**config.mk**
```make
export PLATFORM = asap7
export DESIGN_NAME = apb_master_bridge
export DESIGN_NICKNAME = d
export VERILOG_FILES = /design/src/rtl/apb_master_bridge.sv
export SDC_FILE = /design/constraint.sdc
export NUM_CORES = 1
export LEC_CHECK = 0
export BUFFER_PORTS_ARGS = -buffer_cell BUFx4_ASAP7_75t_R
export CAP_MARGIN = 40
export CELL_PAD_IN_SITES_DETAIL_PLACEMENT = 1
export CELL_PAD_IN_SITES_GLOBAL_PLACEMENT = 1
export CORE_MARGIN = 0.5
export CORE_UTILIZATION = 39
export CORNER = BC
export DETAILED_ROUTE_END_ITERATION = 12
export PLACE_DENSITY = 0.89
export RECOVER_POWER = 100
export SYNTH_ARGS = -nofsm -noshare
export SYNTH_HDL_FRONTEND = slang
export SYNTH_SLANG_ARGS = --single-unit
```
**constraint.sdc**
```tcl
# times in ps, capacitances in fF
create_clock -name pclk -period 250 [get_ports pclk]
set_input_delay 0 -clock pclk [delete_from_list [all_inputs] [get_ports pclk]]
set_output_delay 0 -clock pclk [all_outputs]
set_load 2 [all_outputs]
```
**src/rtl/apb_master_bridge.sv**
```systemverilog
// Single-outstanding request/response to APB master bridge.
// Misaligned requests complete with an error without touching the bus; stalled slaves time out.
module apb_master_bridge #(
  parameter int unsigned TIMEOUT = 16
) (
  input  logic        pclk,
  input  logic        prstn,
  input  logic        req_valid,
  output logic        req_ready,
  input  logic [31:0] req_addr,
  input  logic [31:0] req_wdata,
  input  logic        req_write,
  output logic        rsp_valid,
  output logic [31:0] rsp_rdata,
  output logic        rsp_err,
  output logic [31:0] paddr,
  output logic [31:0] pwdata,
  output logic        psel,
  output logic        penable,
  output logic        pwrite,
  input  logic [31:0] prdata,
  input  logic        pready
);

  typedef enum logic [1:0] {
    ST_IDLE   = 2'd0,
    ST_SETUP  = 2'd1,
    ST_ACCESS = 2'd2
  } state_t;

  localparam logic [7:0] WAIT_LAST = 8'(TIMEOUT - 1);

  state_t      r_state, w_state_nxt;
  logic [7:0]  r_wait_cnt, w_wait_cnt_nxt;
  logic [31:0] r_paddr, w_paddr_nxt;
  logic [31:0] r_pwdata, w_pwdata_nxt;
  logic        r_pwrite, w_pwrite_nxt;
  logic        r_psel, w_psel_nxt;
  logic        r_penable, w_penable_nxt;
  logic        r_rsp_valid, w_rsp_valid_nxt;
  logic [31:0] r_rsp_rdata, w_rsp_rdata_nxt;
  logic        r_rsp_err, w_rsp_err_nxt;

  // State and registered-output update.
  always_ff @(posedge pclk or negedge prstn) begin
    if (!prstn) begin
      r_state     <= ST_IDLE;
      r_wait_cnt  <= 8'd0;
      r_paddr     <= 32'd0;
      r_pwdata    <= 32'd0;
      r_pwrite    <= 1'b0;
      r_psel      <= 1'b0;
      r_penable   <= 1'b0;
      r_rsp_valid <= 1'b0;
      r_rsp_rdata <= 32'd0;
      r_rsp_err   <= 1'b0;
    end else begin
      r_state     <= w_state_nxt;
      r_wait_cnt  <= w_wait_cnt_nxt;
      r_paddr     <= w_paddr_nxt;
      r_pwdata    <= w_pwdata_nxt;
      r_pwrite    <= w_pwrite_nxt;
      r_psel      <= w_psel_nxt;
      r_penable   <= w_penable_nxt;
      r_rsp_valid <= w_rsp_valid_nxt;
      r_rsp_rdata <= w_rsp_rdata_nxt;
      r_rsp_err   <= w_rsp_err_nxt;
    end
  end

  // Next-state and next-output decode; response fields default to zero so they pulse for one cycle.
  always_comb begin
    w_state_nxt     = r_state;
    w_wait_cnt_nxt  = r_wait_cnt;
    w_paddr_nxt     = r_paddr;
    w_pwdata_nxt    = r_pwdata;
    w_pwrite_nxt    = r_pwrite;
    w_psel_nxt      = 1'b0;
    w_penable_nxt   = 1'b0;
    w_rsp_valid_nxt = 1'b0;
    w_rsp_rdata_nxt = 32'd0;
    w_rsp_err_nxt   = 1'b0;
    case (r_state)
      ST_IDLE: begin
        if (req_valid) begin
          w_paddr_nxt  = req_addr;
          w_pwdata_nxt = req_wdata;
          w_pwrite_nxt = req_write;
          if (req_addr[1:0] != 2'b00) begin
            w_rsp_valid_nxt = 1'b1;
            w_rsp_err_nxt   = 1'b1;
          end else begin
            w_state_nxt    = ST_SETUP;
            w_psel_nxt     = 1'b1;
            w_wait_cnt_nxt = 8'd0;
          end
        end else begin
          w_state_nxt = ST_IDLE;
        end
      end
      ST_SETUP: begin
        w_state_nxt   = ST_ACCESS;
        w_psel_nxt    = 1'b1;
        w_penable_nxt = 1'b1;
      end
      ST_ACCESS: begin
        if (pready) begin
          w_state_nxt     = ST_IDLE;
          w_rsp_valid_nxt = 1'b1;
          w_rsp_rdata_nxt = r_pwrite ? 32'd0 : prdata;
        end else if (r_wait_cnt == WAIT_LAST) begin
          w_state_nxt     = ST_IDLE;
          w_rsp_valid_nxt = 1'b1;
          w_rsp_err_nxt   = 1'b1;
        end else begin
          w_psel_nxt     = 1'b1;
          w_penable_nxt  = 1'b1;
          w_wait_cnt_nxt = r_wait_cnt + 8'd1;
        end
      end
      default: begin
        w_state_nxt = ST_IDLE;
      end
    endcase
  end

  assign req_ready = (r_state == ST_IDLE);
  assign rsp_valid = r_rsp_valid;
  assign rsp_rdata = r_rsp_rdata;
  assign rsp_err   = r_rsp_err;
  assign paddr     = r_paddr;
  assign pwdata    = r_pwdata;
  assign pwrite    = r_pwrite;
  assign psel      = r_psel;
  assign penable   = r_penable;

endmodule

```
==> flow_metrics.tcl, run 1 <==
set metrics [dict create \
    leakage_uw 0.0605 \
    post-route-period-util_pct 90.2 \
    drive_gt1_share_pct 58.6 \
    die_h_um 14.2 \
    postRouteWirelength_um 2700 \
    critPathArrivalTime_ps 263 \
    hold_class "in -> reg" \
    h-tree-depth 3 \
    criticalPathCategory "reg -> reg" \
    multi_input_area_sq_um 19.6 \
    crit_fanout 20 \
    wl_per_cell_um 2.37 \
    clkLatencyLatePin_ps 51 \
    avgSynthCellArea_sq_um 0.149 \
    netlist_instances 454 \
    die_area_sq_um 201 \
    ant_nets 0 \
    crit_required_ps 288 \
    finish.instance_area_sq_um 117 \
    fin_setup_tns_ps 0 \
    cts_root_buf "BUFx4" \
    seq_area_sq_um 42.1 \
    start_util_pct 39.9 \
    core_sq_um 170 \
    cts_sinks 111 \
    route.detailed.drc 0 \
    grt_max_degree 112 \
    p_per_area_nw_per_um2 14000 \
    setup_viol 0 \
    vdd_drop_max_mv 4.73 \
    die_width_um 14.2 \
    finalHoldViolations 0 \
    io_pins 203 \
    grt_overflow 0 \
    hpwlAfterDp_um 1200 \
    fin_crit_ps 225 \
    grt_usage_pct 13.5 \
    start_kind "register" \
    slew_viol_final 0 \
    synthToLayoutAreaGrowth_pct 72.8 \
    syn_area_sq_um 67.9 \
    yosysWarnings 1 \
    nFillCells 1418 \
    ys_types 28 \
    dr_total_vias 6934 \
    via_per_inst 6.07 \
    io_buffers 202 \
    ys_ff_latch 111 \
    cts_made_buffers 9 \
    cts_resized 0 \
    relSlewSlack_pct 23.0 \
    postCtsSetupBuffers 0 \
    drt_iter0_drc 238 \
    grt_pass1_wl_um 3320 \
    cts_tree "done" \
    cts.clk_slew.worst_paths_ps 25 \
    clock_path_buffers 2 \
    tightestPinTransition_ps 246 \
    nNetsFinal 1142 \
    end_kind "register" \
    cap_violations 0 \
    place_congestion 0.550 \
    dr.pass1.iters 4 \
    cts_hold_buf 175 \
    grt_pass1_vias 6167 \
    yosysSeqAreaShare_pct 62.0 \
    fmax_mhz 4440 \
    finalClockSkew_ps 4.52 \
    dpl_cell_area_sq_um 95.3 \
    diodes 0 \
    rows 48 \
    grt_setup_unrepaired "false" \
    run_status "finished clean" \
]
cells in the mapped netlist:
cell type / number / area, sq um
OR5x1: 1 / 0.117
AND3x1: 5 / 0.437
NAND3x1: 1 / 0.160
AND4x1: 2 / 0.204
OR3x2: 1 / 0.102
AO21x1: 69 / 6.04
INVx1: 111 / 4.86
AOI21x1: 2 / 0.233
AO21x2: 1 / 0.102
OR3x1: 6 / 0.525
NAND2x1: 4 / 0.350
TIEHIx1: 1 / 0.0437
OR3x4: 1 / 0.131
NOR2x1: 1 / 0.0875
AO22x2: 1 / 0.146
DFFASRHQNx1: 111 / 42.1
AO22x1: 1 / 0.131
NOR3x1: 1 / 0.160
OA211x2: 3 / 0.350
OR4x2: 1 / 0.117
OA21x2: 4 / 0.408
AO32x1: 1 / 0.117
OR2x2: 4 / 0.350
AND2x2: 100 / 8.75
BUFx2: 17 / 1.24
AOI221x1: 1 / 0.204
AOI22x1: 2 / 0.292
OA22x2: 1 / 0.146
flip-flops by register name (all words and copies together) (netlist names):
name / count
penable: 1
r_wait_cnt: 8
rsp_valid: 1
r_state: 2
pwdata: 32
rsp_rdata: 32
paddr: 32
pwrite: 1
psel: 1
rsp_err: 1
metrics by stage:
| stage | power [uW] | worst slack, ps | hold slack [ps] | cells | utilization [%] |
|---|---|---|---|---|---|
| 2_1_floorplan | 916 | 70.0 | -16.9 | 564 | - |
| 3_3_place_gp | 1130 | 47.6 | 19.9 | 849 | 56.1 |
| 3_5_place_dp | 1140 | 43.1 | 20.2 | 849 | 56.1 |
| 4_1_cts | 1570 | 26.4 | -23.4 | 1040 | 64.6 |
| 5_1_grt | 1690 | 18.0 | -1.21 | 1142 | 69.0 |
| 6_report | 1650 | 24.6 | 1.35 | 1142 | 69.0 |
worst max-delay path, stage by stage, from the launching register on:
cell         delay (ps)
DFFASRHQNx1          60
INVx1                15
AND2x2               27
AND3x1               47
BUFx6f               28
AND2x2               18
BUFx2                13
routing by layer:
layer	track usage (%)	wire length, um	part of all wire (%)	vias to the layer above
M1	-	-	-	2421
M2	28.9	831	31	3784
M3	29.8	1450	53	596
M4	3.49	302	11	131
M5	3.65	120	4.4	2
M6	0	0	0	0
M7	0	0	0	-
layout by cell type (no fill, tap or decap):
| cell | n |
|---|---|
| BUFx8 | 2 |
| OA22x2 | 1 |
| OR2x2 | 4 |
| DFFASRHQNx1 | 111 |
| BUFx6f | 2 |
| NOR2x1 | 1 |
| BUFx2 | 280 |
| BUFx4 | 211 |
| INVx1 | 111 |
| OR3x4 | 1 |
| OR3x1 | 7 |
| OR5x1 | 1 |
| AND4x1 | 2 |
| AND3x1 | 5 |
| OA21x2 | 4 |
| INVx5 | 2 |
| INVx3 | 1 |
| AO22x1 | 2 |
| BUFx12 | 1 |
| NAND2x1 | 4 |
| NOR3x1 | 1 |
| OA211x2 | 3 |
| OR4x1 | 1 |
| AO21x2 | 1 |
| AO32x1 | 1 |
| NAND3x1 | 1 |
| AOI221x1 | 1 |
| AOI22x1 | 2 |
| AOI21x1 | 2 |
| AND2x2 | 100 |
| TIEHIx1 | 111 |
| AO21x1 | 69 |
cell families (layout without fill, tap and decap cells):
family                 count (synthesis)  count (layout)  share of synthesized area, %
other                                  1             111                        0.0644
AO/OA/AOI/OAI                         86              86                          12.0
flip-flops                           111             111                          62.0
buffers and inverters                128             610                          8.98
AND/OR/NAND/NOR                      128             128                          16.9
area by class of cell:
class / count / area share [%]
tie: 111 / 4.14
inverter: 111 / 4.14
clock buffer: 13 / 1.34
clock inverter: 3 / 0.236
tap: 96 / 2.39
multi-input combinational: 214 / 16.7
sequential: 111 / 35.9
timing repair buffer: 483 / 35.2
worst paths after layout:
| check | slack [ps] | cells after the start | to | from |
|---|---|---|---|---|
| max | 25 | 6 | rsp_rdata[17] | r_state[1] |
| max in group asynchronous | 148 | 5 | pwdata[0] | prstn |
| min reg2reg | 44 | 1 | r_wait_cnt[7] | r_wait_cnt[7] |
| max reg2reg | 25 | 6 | rsp_rdata[17] | r_state[1] |
| min in group asynchronous | 19 | 5 | rsp_rdata[20] | prstn |
| min | 1 | 5 | rsp_rdata[29] | prdata[29] |
report_power, final:
group / leakage, uW / switching [uW] / internal, uW / total, uW
Combinational: 0.0468 / 266 / 337 / 603
Clock: 0.00147 / 232 / 164 / 396
Sequential: 0.0122 / 49.8 / 598 / 648
Total: 0.0605 / 548 / 1100 / 1650
Power figures use the tool's default switching activity.
==> run 2, diff against run 1 <==
Settings changed: GPL_TIMING_DRIVEN from default to 0.
==> run 2 against run 1 <==
Non-clock buffer count rose by 52; core utilization grew 2.3 points; setup slack better by 12 ps; clock skew up 1.4 ps; largest cell class is now buffers; largest power group unchanged.
==> flow_metrics.tcl, run 2 (same netlist as run 1, synthesis figures left out) <==
set metrics [dict create \
    drive_gt1_share_pct 60.6 \
    reg2reg_to "rsp_rdata[4]" \
    relSlewSlack_pct 35.2 \
    setup_ws_ps 36.5 \
    crit_fanout 10 \
    criticalPathCategory "reg -> reg" \
    wl_m2_um 903 \
    io_pins 203 \
    tightestPinTransition_ps 207 \
    io_buffers 202 \
    postRouteWirelength_um 2970 \
    layout_common_cells "BUFx2, BUFx4, INVx1, DFFASRHQNx1, TIEHIx1" \
    cts_tree "done" \
    wl_per_cell_um 2.49 \
    via_per_inst 6.17 \
    grt_max_degree 112 \
    die_h_um 14.2 \
    core_sq_um 170 \
    finalHoldViolations 0 \
    final_common_cell "BUFx2" \
    dr_total_vias 7371 \
    grt_setup_unrepaired "false" \
    nNetsFinal 1194 \
    timing.rr.start "r_state[1]" \
    place_congestion 0.561 \
    clock_path_buffers 2 \
    critPathArrivalTime_ps 252 \
    rrSetupSlack_ps 37 \
    grt_usage_pct 14.4 \
    cap_violations 0 \
    hold_class "in -> reg" \
    leakage_uw 0.0625 \
    vdd_drop_max_mv 4.18 \
    diodes 0 \
    hpwlAfterDp_um 1290 \
    cts_root_buf "BUFx4" \
    start_kind "register" \
    ant_nets 0 \
    routed-wl-m3_um 1570 \
    grt_overflow 0 \
    run_status "finished clean" \
    synthToLayoutAreaGrowth_pct 78.5 \
    cts.clk_slew.worst_paths_ps 28 \
    setup_viol 0 \
    grt_pass1_vias 6414 \
    cts_resized 0 \
    crit_required_ps 289 \
    clkLatencyLatePin_ps 53 \
    h-tree-depth 3 \
    hold-path-cell-count 5 \
    post-route-period-util_pct 85.4 \
    hold_start "prdata[29]" \
    die_area_sq_um 201 \
    finalClockSkew_ps 5.93 \
    rows 48 \
    dr.pass1.iters 3 \
    hold_end "rsp_rdata[29]" \
    route.detailed.drc 0 \
    grt_pass1_wl_um 3490 \
    fin_setup_tns_ps 0 \
    utilization_pct 71.2 \
    die_width_um 14.2 \
    slew_viol_final 0 \
    whs_ps 0.348 \
    rr_worst_depth 6 \
    drt_iter0_drc 109 \
    end_kind "register" \
    fmax_mhz 4680 \
    start_util_pct 39.9 \
    cts_sinks 111 \
    p_per_area_nw_per_um2 13800 \
    fin_crit_ps 213 \
    cts_made_buffers 9 \
    wl_m4_um 369 \
    pre_cts_ws_ps 56.4 \
]
==> run 2: per-layer routing <==
metal | vias up | share of wire, % | track usage, %
M1 | 2525 | - | -
M2 | 4007 | 30 | 30.0
M3 | 702 | 53 | 31.4
M4 | 135 | 12 | 4.10
M5 | 2 | 4.2 | 4.78
M6 | 0 | 0 | 0
M7 | - | 0 | 0
==> run 2: power by group <==
group	total, uW	internal (uW)	switching [uW]
Clock	375	126	249
Combinational	642	358	284
Sequential	651	598	52.9
Total	1670	1080	586
==> run 2: worst max-delay path by stage <==
stage	from	end	slack [ps]	cells past startpoint
floorplan	r_wait_cnt[0]	r_wait_cnt[4]	70	4
global placement	r_wait_cnt[0]	r_wait_cnt[4]	61	4
detailed placement	r_wait_cnt[0]	r_wait_cnt[4]	56	4
CTS	r_state[1]	rsp_rdata[21]	44	6
global route	r_state[1]	rsp_rdata[25]	34	6
finish	r_state[1]	rsp_rdata[4]	37	6
==> run 2: area by class of cell <==
type | instances | area [sq um]
plain buffers | 17 | 1.24
clock buffers | 11 | 1.17
clock inverters | 5 | 0.904
fillers | 1462 | 48.9
inverters | 111 | 4.86
multi-input cells | 214 | 19.6
flip-flops and latches | 111 | 42.1
well taps | 96 | 2.80
tie cells | 111 | 4.86
repair buffers | 518 | 43.7
==> run 2: what timing repair did <==
item                                   in CTS  in global routing
setup buffers                               0                  0
endpoints found under the hold margin     209                119
hold buffers                              179                136
==> run 2: per-stage QoR <==
step | instance area, sq um | power (uW) | instances
after global placement | 96.1 | 1140 | 862
after CTS | 111 | 1560 | 1057
final | 121 | 1670 | 1194
after detailed placement | 96.1 | 1150 | 862
after global routing | 121 | 1700 | 1194
after floorplan | 72.7 | 916 | 564
==> run 2: worst max-delay path: stages (launching register included) <==
cell         delay [ps]
DFFASRHQNx1          61
INVx1                15
AND2x2               27
AND3x1               32
BUFx2                28
AND2x2               20
BUFx2                13
==> run 3, diff against run 2 <==
Settings changed: CORE_UTILIZATION 39 to 40, CTS_BUF_LIST from default to BUFx4_ASAP7_75t_R, PLACE_DENSITY 0.89 to 0.9.
==> run 3 against run 2 <==
Count of clock-buffer cells in the layout is 2 lower; first-iteration DRC count rose by 19%; clock power decreased by 3%; die area shrank 2.3%; core utilization grew 1.1 points; maximum frequency down 1.2%; combinational power up 0.8%; cell count increased by 0.50%.
==> flow_metrics.tcl, run 3 (same netlist as run 1, synthesis figures left out) <==
set metrics [dict create \
    io_buffers 202 \
    dpl_cell_area_sq_um 96.1 \
    postCtsSetupBuffers 0 \
    finalHoldViolations 0 \
    grt_max_degree 112 \
    internal_power_uw 1070 \
    wl_m2_um 913 \
    p_per_area_nw_per_um2 13700 \
    timing.rr.start "r_state[1]" \
    rows 48 \
    fmax_mhz 4630 \
    path_buf_inv 3 \
    ant_nets 0 \
    clock_path_buffers 2 \
    p_sw_share_pct 35.9 \
    route.detailed.drc 0 \
    die_area_sq_um 197 \
    crit_slowest_cell "DFFASRHQNx1" \
    end_kind "register" \
    start_kind "register" \
    comb_power_share_pct 38.9 \
    relSlewSlack_pct 20.3 \
    h-tree-depth 3 \
    layout_common_cells "BUFx2, BUFx4, INVx1, DFFASRHQNx1, TIEHIx1" \
    grt_pass1_wl_um 3460 \
    io_pins 203 \
    crit_required_ps 288 \
    p_clk_share_pct 21.9 \
    drt_iter0_drc 130 \
    place_congestion 0.562 \
    criticalPathCategory "reg -> reg" \
    grt_setup_unrepaired "false" \
    via_per_inst 6.18 \
    cts_resized 0 \
    reg2reg_to "rsp_rdata[18]" \
    post-route-period-util_pct 86.4 \
    grt_usage_pct 14.3 \
    cts_made_buffers 9 \
    core_sq_um 168 \
    tightestPinTransition_ps 255 \
    die_h_um 14.0 \
    crit_family "simple AND/OR/NAND/NOR gates" \
    die_width_um 14.0 \
    nFillCells 1454 \
    path_depth 6 \
    rr_worst_depth 6 \
    fin_crit_ps 216 \
    hold_class "in -> reg" \
    fin_setup_tns_ps 0 \
    p_switching_uw 596 \
    clkLatencyLatePin_ps 52 \
    wl_per_cell_um 2.51 \
    finalClockSkew_ps 4.52 \
    dr.pass1.iters 4 \
    hold_end "rsp_rdata[31]" \
    hpwlAfterDp_um 1230 \
    hold_start "prdata[31]" \
    hold-path-cell-count 5 \
    wl_m4_um 326 \
    final_common_cell "BUFx2" \
    dr_total_vias 7418 \
    leakage_uw 0.0627 \
    routed-wl-m3_um 1620 \
    crit_fanout 10 \
    finish.instance_area_sq_um 122 \
    vdd_drop_max_mv 4.54 \
    setup_viol 0 \
    start_util_pct 40.4 \
    run_status "finished clean" \
    cap_violations 0 \
    rrSetupSlack_ps 34 \
    path_cells "INVx1, AND2x2, AND3x1, BUFx2, AND2x2, BUFx2" \
    seqPwrFrac_pct 39.2 \
    synthToLayoutAreaGrowth_pct 79.0 \
    postRouteWirelength_um 3010 \
    drive_gt1_share_pct 60.8 \
    nNetsFinal 1200 \
    cts_tree "done" \
    grt_pass1_vias 6457 \
    slowest_delay_ps 61 \
    grt_overflow 0 \
    cts_sinks 111 \
    cts_root_buf "BUFx4" \
    diodes 0 \
    critPathArrivalTime_ps 254 \
    cts.clk_slew.worst_paths_ps 25 \
    slew_viol_final 0 \
]
-- run 3: changes by cell type in the layout (fill, tap and decap cells not counted) --
cell and change:
BUFx2 +5, BUFx8 -1, INVx2 +2, INVx3 -1, INVx4 -1, INVx5 +2
-- run 3: worst max path at each step --
stage | endpoint | from | slack (ps)
4_1_cts | rsp_rdata[22] | r_state[1] | 43
3_5_place_dp | rsp_rdata[4] | r_state[1] | 58
6_report | rsp_rdata[18] | r_state[1] | 34
3_3_place_gp | r_wait_cnt[4] | r_wait_cnt[0] | 60
2_1_floorplan | r_wait_cnt[4] | r_wait_cnt[0] | 70
5_1_grt | rsp_rdata[26] | r_state[1] | 32
-- run 3: final cells by class --
type	instances	area, sq um	area share (%)
buffer	17	1.24	1.02
clock buffer	9	0.919	0.756
clock inverter	7	1.06	0.876
inverter	111	4.86	4.00
multi-input combinational	214	19.6	16.1
sequential	111	42.1	34.6
tap	96	2.80	2.30
tie	111	4.86	4.00
timing repair buffer	524	44.1	36.3
-- run 3: power groups by stage --
stage / registers, uW / clock network, uW / logic (uW)
2_1_floorplan: 651 / 0 / 265
3_3_place_gp: 656 / 0 / 483
3_5_place_dp: 659 / 0 / 491
4_1_cts: 643 / 352 / 554
5_1_grt: 654 / 378 / 664
6_report: 651 / 364 / 647
-- run 3: layer usage --
metal  track usage (%)  vias up  share of wire (%)
M3                32.2      705                 54
M4                3.93      155                 11
M6                   0        0                  0
M2                28.7     4021                 30
M1                   -     2537                  -
M7                   0        -                  0
M5                4.64        0                5.1
-- run 3: tightest hold or removal path: stages --
cell	delay, ps
BUFx2	11
BUFx4	17
BUFx2	13
AND2x2	14
BUFx2	13
-- run 3: through the flow --
step	total power (uW)	util (%)	worst slack [ps]	hold slack, ps	std cells
5_1_grt	1700	72.3	32.3	0.447	1200
6_report	1660	72.3	33.9	1.66	1200
3_3_place_gp	1140	57.2	60.1	19.9	862
3_5_place_dp	1150	57.2	58.4	20.0	862
4_1_cts	1550	66.1	42.9	-24.3	1055
2_1_floorplan	916	-	70.0	-16.9	564
-- run 3: repair_timing --
item	in CTS	in global routing
hold buffers	177	144
endpoints found under the setup margin	0	0
endpoints found under the hold margin	179	111
